$ cat config.mk
export PLATFORM = ihp-sg13g2
export DESIGN_NAME = axi_write_master
export DESIGN_NICKNAME = d
export VERILOG_FILES = /design/src/rtl/axi_write_master_pkg.sv /design/src/rtl/axi_write_master_beat_counter.sv /design/src/rtl/axi_write_master.sv
export SDC_FILE = /design/constraint.sdc
export NUM_CORES = 1
export LEC_CHECK = 0
export BUFFER_PORTS_ARGS = -buffer_cell sg13g2_buf_2
export CAP_MARGIN = 20
export CORE_AREA = 22 22 196 199
export CTS_BUF_LIST = sg13g2_buf_4 sg13g2_buf_8 sg13g2_buf_16
export DETAILED_ROUTE_END_ITERATION = 6
export DIE_AREA = 0 0 218 221
export PLACE_DENSITY_LB_ADDON = 0.1
export RECOVER_POWER = 25
export SETUP_SLACK_MARGIN = 0.02
export SLEW_MARGIN = 20
export SYNTH_ARGS = -nofsm -noshare
export SYNTH_HDL_FRONTEND = slang
export SYNTH_SLANG_ARGS = --single-unit
$ cat constraint.sdc
create_clock -name clk -period 1.05 [get_ports clk]
set_clock_uncertainty 0.2 [all_clocks]
set_input_delay 0.21 -clock clk [delete_from_list [all_inputs] [get_ports clk]]
set_output_delay 0.21 -clock clk [all_outputs]
set_load 0.005 [all_outputs]
$ cat src/rtl/axi_write_master_pkg.sv
// Shared types for the c0_s1 AXI write initiator: FSM encoding, BRESP codes, default widths.
package sw_axi_pkg;

    localparam int DEF_ID_WIDTH   = 8;
    localparam int DEF_ADDR_WIDTH = 32;
    localparam int DEF_DATA_WIDTH = 256;
    localparam int LEN_WIDTH      = 8;

    typedef enum logic [1:0] {
        ST_IDLE = 2'd0,
        ST_ADDR = 2'd1,
        ST_DATA = 2'd2,
        ST_RESP = 2'd3
    } wr_state_e;

    typedef enum logic [1:0] {
        BRESP_OKAY   = 2'b00,
        BRESP_EXOKAY = 2'b01,
        BRESP_SLVERR = 2'b10,
        BRESP_DECERR = 2'b11
    } bresp_e;

endpackage

$ cat src/rtl/axi_write_master_beat_counter.sv
// Beat counter plus last-beat compare for one AXI write burst; kept separate so a
// multi-port write arbiter can reuse it per port.
module axi_wr_beat_counter
    import sw_axi_pkg::*;
(
    input  logic                 clk,
    input  logic                 rst_n,
    input  logic                 clr_i,
    input  logic                 inc_i,
    input  logic [LEN_WIDTH-1:0] len_i,
    output logic                 last_o
);

    logic [LEN_WIDTH-1:0] cnt_q, cnt_d;

    always_comb begin
        cnt_d = cnt_q;
        if (clr_i)      cnt_d = '0;
        else if (inc_i) cnt_d = cnt_q + 1'b1;
    end

    always_ff @(posedge clk or negedge rst_n) begin
        if (!rst_n) cnt_q <= '0;
        else        cnt_q <= cnt_d;
    end

    assign last_o = (cnt_q == len_i);

endmodule

$ cat src/rtl/axi_write_master.sv
// Single-burst AXI write initiator (AW/W/B) for the c0_s1 path.
// Define AXI_WR_RESP_CHECK_EN to enable BID checking and the sticky error output.
module axi_write_master
    import sw_axi_pkg::*;
#(
    parameter int ID_WIDTH   = DEF_ID_WIDTH,
    parameter int ADDR_WIDTH = DEF_ADDR_WIDTH,
    parameter int DATA_WIDTH = DEF_DATA_WIDTH
) (
    input  logic                  clk,
    input  logic                  rst_n,
    input  logic [ID_WIDTH-1:0]   wr_id_in,
    input  logic [ADDR_WIDTH-1:0] wr_addr_in,
    input  logic [LEN_WIDTH-1:0]  wr_len_in,
    input  logic                  wr_info_valid_in,
    output logic                  wr_info_rdy_out,
    input  logic [DATA_WIDTH-1:0] wr_data_in,
    input  logic                  wr_data_valid_in,
    output logic                  wr_data_rdy_out,
    input  logic                  axi_awready_in,
    output logic [ID_WIDTH-1:0]   axi_awid_out,
    output logic [ADDR_WIDTH-1:0] axi_awaddr_out,
    output logic [LEN_WIDTH-1:0]  axi_awlen_out,
    output logic                  axi_awvalid_out,
    input  logic                  axi_wready_in,
    output logic [DATA_WIDTH-1:0] axi_wdata_out,
    output logic                  axi_wlast_out,
    output logic                  axi_wvalid_out,
    input  logic [ID_WIDTH-1:0]   axi_bid_in,
    input  logic [1:0]            axi_bresp_in,
    input  logic                  axi_bvalid_in,
    output logic                  axi_bready_out,
`ifdef AXI_WR_RESP_CHECK_EN
    output logic                  wr_err_sticky_out,
`endif
    output logic                  wr_done_valid_out,
    output logic [1:0]            wr_done_resp_out
);

    wr_state_e             state_q, state_d;
    logic [ID_WIDTH-1:0]   awid_q, awid_d;
    logic [ADDR_WIDTH-1:0] awaddr_q, awaddr_d;
    logic [LEN_WIDTH-1:0]  awlen_q, awlen_d;
    logic                  done_q, done_d;
    logic [1:0]            resp_q, resp_d;
    logic                  in_data, w_hs, accept, last_beat;

    assign in_data = (state_q == ST_DATA);
    assign w_hs    = in_data && wr_data_valid_in && axi_wready_in;
    // No new descriptor while the done pulse of the previous burst is still out.
    assign accept  = (state_q == ST_IDLE) && !done_q && wr_info_valid_in;

`ifdef AXI_WR_RESP_CHECK_EN
    logic err_q, err_d;
    logic bid_bad;
    assign bid_bad = (axi_bid_in != awid_q);
`else
    logic unused_bid;
    assign unused_bid = ^axi_bid_in;
`endif

    axi_wr_beat_counter u_beat_cnt (
        .clk    (clk),
        .rst_n  (rst_n),
        .clr_i  (accept),
        .inc_i  (w_hs),
        .len_i  (awlen_q),
        .last_o (last_beat)
    );

    always_comb begin
        state_d  = state_q;
        awid_d   = awid_q;
        awaddr_d = awaddr_q;
        awlen_d  = awlen_q;
        done_d   = 1'b0;
        resp_d   = resp_q;
`ifdef AXI_WR_RESP_CHECK_EN
        err_d    = err_q;
`endif
        case (state_q)
            ST_IDLE: if (accept) begin
                awid_d   = wr_id_in;
                awaddr_d = wr_addr_in;
                awlen_d  = wr_len_in;
                state_d  = ST_ADDR;
            end
            ST_ADDR: if (axi_awready_in) state_d = ST_DATA;
            ST_DATA: if (w_hs && last_beat) state_d = ST_RESP;
            ST_RESP: if (axi_bvalid_in) begin
                done_d  = 1'b1;
                resp_d  = axi_bresp_in;
`ifdef AXI_WR_RESP_CHECK_EN
                if (bid_bad) begin
                    resp_d = BRESP_SLVERR;
                    err_d  = 1'b1;
                end
`endif
                state_d = ST_IDLE;
            end
            default: state_d = ST_IDLE;
        endcase
    end

    always_ff @(posedge clk or negedge rst_n) begin
        if (!rst_n) begin
            state_q  <= ST_IDLE;
            awid_q   <= '0;
            awaddr_q <= '0;
            awlen_q  <= '0;
            done_q   <= 1'b0;
            resp_q   <= BRESP_OKAY;
`ifdef AXI_WR_RESP_CHECK_EN
            err_q    <= 1'b0;
`endif
        end else begin
            state_q  <= state_d;
            awid_q   <= awid_d;
            awaddr_q <= awaddr_d;
            awlen_q  <= awlen_d;
            done_q   <= done_d;
            resp_q   <= resp_d;
`ifdef AXI_WR_RESP_CHECK_EN
            err_q    <= err_d;
`endif
        end
    end

    // rst_n gates the IDLE ready so every ready/valid is low while reset is held.
    assign wr_info_rdy_out   = rst_n && (state_q == ST_IDLE) && !done_q;
    assign axi_awvalid_out   = (state_q == ST_ADDR);
    assign axi_awid_out      = awid_q;
    assign axi_awaddr_out    = awaddr_q;
    assign axi_awlen_out     = awlen_q;
    assign axi_wvalid_out    = in_data && wr_data_valid_in;
    assign wr_data_rdy_out   = in_data && axi_wready_in;
    assign axi_wdata_out     = wr_data_in;
    assign axi_wlast_out     = in_data && last_beat;
    assign axi_bready_out    = (state_q == ST_RESP);
    assign wr_done_valid_out = done_q;
    assign wr_done_resp_out  = resp_q;
`ifdef AXI_WR_RESP_CHECK_EN
    assign wr_err_sticky_out = err_q;
`endif

endmodule

==> results.md <==
- Mapped Avg Cell Area: 14.8 um^2
- Status: complete, but fails checks
- Setup tns final: -4.63 ns
- Worst-path fanout max: 2
- Max-cap violations: 0
- DRT Pass-1 Iters: 4
- Diode count: 0
- Worst skew pair latency: 0.30 ns
- Starting DRT DRC Count: 85
- CP Data Arrival Time: 1.10 ns
- Longest Clk Path Bufs: 2
- Hold Crit Class: primary input to flop
- Failing checks: max-fanout violations, negative setup slack
- Critical Path Start Type: flop
- Pins Over Slew Limit: 0
- Die Area: 48200 um^2
- Worst-Margin Slew: 0.239 ns
- P per Cell Area: 1400 nW/um^2
- Die width: 218 um
- Routed wire per std cell: 73.7 um
- # nets final: 765
- Crit. End Element: primary output
- Cts bufs inserted: 17
- Net Count, Synth: 757
- Die Span Y: 221 um
- Total Routed Length: 33700 um
- Post-synth top flop: dfrbpq_1
- Finish-stage setup viols: 65
- Clock power share: 0.268
- Switching pwr: 2580 uW
- Antenna-violating nets left: 0
- Comb pwr share: 0.320
- Final Cell Area: 8720 um^2
- Core area: 30200 um^2
- Yosys warns: 1
- Metal3 routed WL: 18100 um
- Fmax: 661 MHz
- Period utilisation layout: 1.44
- Largest cells by area after synthesis: dfrbpq_1 46%, buf_1 29%, mux2_1 14%
- Clock Pin Slew Worst Setup and Hold Paths: 0.03 ns
- Synth top area share: 0.463
- Unrepaired setup endpoints after global routing: yes
- Well-Tap Cells: 0
- Synth Register Bits: 61
- Cells after synthesis: 436
- Vias per cell: 5.91
- Area growth syn-to-layout: 35.2%
- Yosys cell types: 19
- Starting Density: 0.213
- Vias in the first global route: 3121
- Remaining Overflow, GRT: 0
- Syn Std Cell Area: 6450 um^2
- VDD IR-drop max: 12600 uV
- Sw frac: 0.212
- Root Driver: buf_8
- Largest net degree at the start of global routing: 17
- Max-fanout violation count: 1
- Initial antenna violation count: 0
- Post-route DRC: 0
- Share of layout cells above drive strength 1: 0.466
- P_leak: 1.43 uW
- Top cells by count, synth: 256 x buf_1, 61 x dfrbpq_1, 51 x mux2_1
- H-tree depth: 4
- DP HPWL: 30200 um
- RePlAce Congestion: 0.734
- Sequential power share: 0.412
- Site row count: 46
- Final WS setup: -0.463 ns
- Num ports: 634
- Metal4 wire length: 773 um
- CP Data Required Time: 0.64 ns
- Seq/Total Area, Yosys: 0.463
- Port-buffer cells: 113
- First-pass GRT wire length: 41400 um
- Crit path kind: flop to primary output
- Final Hold Viols: 0
- P_int: 9600 uW
- Wire length on Metal2: 14800 um
- Vias post-DR: 2702
- Clock sink count: 61
- CTS tree: built
- Tmin final: 1.51 ns
- Most frequent cell after synthesis: buf_1
- Post-DP Area: 6200 um^2
- Worst slew margin: 0.905
- Leading area contributor after synthesis: dfrbpq_1
- Overall routing resource usage: 0.0905
==> routing by layer <==
metal,GRT usage,share of wire,up-vias
Metal5,0,0.00015,-
Metal1,-,-,1220
Metal2,0.177,0.44,1402
Metal4,0.0101,0.023,4
Metal3,0.175,0.54,76
==> sequential cells by signal, summed over array words and instances (netlist names) <==
name / cells
axi_awaddr_out: 32
axi_awid_out: 8
axi_awlen_out: 8
state_q: 2
u_beat_cnt.cnt_q: 8
wr_done_resp_out: 2
wr_done_valid_out: 1
==> cell families (layout without fill, tap and decap cells) <==
group	after synthesis	count (layout)	synth area share
DFF	61	61	0.463
xor gates and xnor gates	14	14	0.0315
buffers and inverters	267	288	0.301
and+or+nand+nor	38	38	0.0540
AOI/OAI and AO/OA	5	5	0.00703
muxes	51	51	0.143
==> final timing paths <==
| kind | to | startpoint | slack, ns | depth (start not counted) |
|---|---|---|---|---|
| setup / recovery | axi_wlast_out | u_beat_cnt.cnt_q[5] | -0.46 | 6 |
| min in group asynchronous | axi_awlen_out[1] | rst_n | 0.18 | 3 |
| hold / removal | u_beat_cnt.cnt_q[2] | axi_wready_in | 0.05 | 4 |
| setup reg to reg | u_beat_cnt.cnt_q[6] | state_q[1] | -0.13 | 6 |
| hold reg to reg | axi_awaddr_out[31] | axi_awaddr_out[31] | 0.12 | 1 |
| max in group asynchronous | axi_awaddr_out[0] | rst_n | 0.02 | 4 |
==> critical path, cell delays in order, from the launching register on <==
cell and delay [ns]:
dfrbpq_2 0.18, xor2_1 0.11, nor4_2 0.17, buf_2 0.11
nand2_2 0.07, nor3_2 0.07, buf_2 0.10
==> placed cells by master (no fill, tap or decap) <==
master / n
o21ai_1: 2
nor4_1: 1
nand3b_1: 1
buf_1: 44
buf_4: 4
mux2_1: 51
and2_1: 5
nor4_2: 5
dlygate4sd3_1: 52
nand4_1: 2
dfrbpq_2: 23
nor2_1: 7
nand2_1: 2
nand3_1: 3
nor2b_2: 3
a21oi_1: 3
inv_1: 19
inv_4: 1
buf_16: 21
dfrbpq_1: 38
nor3_2: 2
xor2_1: 10
and2_2: 2
buf_2: 116
nand2_2: 3
buf_8: 31
nor2_2: 2
xnor2_1: 4
==> timing repair <==
| action | CTS | global route |
|---|---|---|
| hold buffers | 51 | 1 |
| endpoints found under the hold margin | 51 | 1 |
| gates resized for setup | 59 | 40 |
| cloned | 0 | 0 |
| pin swaps | 18 | 10 |
| endpoints found under the setup margin | 71 | 88 |
| setup buffers | 13 | 18 |
==> layout make-up <==
class | count | area, um^2
Inverter | 5 | 32.7
Timing Repair Buffer | 251 | 3210
Multi-Input combinational cell | 108 | 1610
Fill cell | 2019 | 21500
Clock buffer | 17 | 749
Clock inverter | 15 | 81.6
Sequential cell | 61 | 3030
==> stage by stage <==
step	util	hold WS, ns	total power, uW	std cells	setup WS (ns)
after floorplan	-	0.0956	6300	436	-0.0134
after detailed placement	0.205	0.109	7700	348	-0.319
after global placement	0.205	0.109	7740	348	-0.351
final	0.289	0.0490	12200	457	-0.463
after CTS	0.279	0.0000278	11900	444	-0.502
after global routing	0.289	0.0354	12700	457	-0.543
==> power by group through the flow <==
| stage | clock (uW) | combinational (uW) | sequential [uW] |
|---|---|---|---|
| 2_1_floorplan | 0 | 1330 | 4970 |
| 3_3_place_gp | 0 | 2770 | 4970 |
| 3_5_place_dp | 0 | 2730 | 4970 |
| 4_1_cts | 3330 | 3560 | 4990 |
| 5_1_grt | 3430 | 4200 | 5110 |
| 6_report | 3270 | 3900 | 5020 |
(Power assumes the default switching activity.)
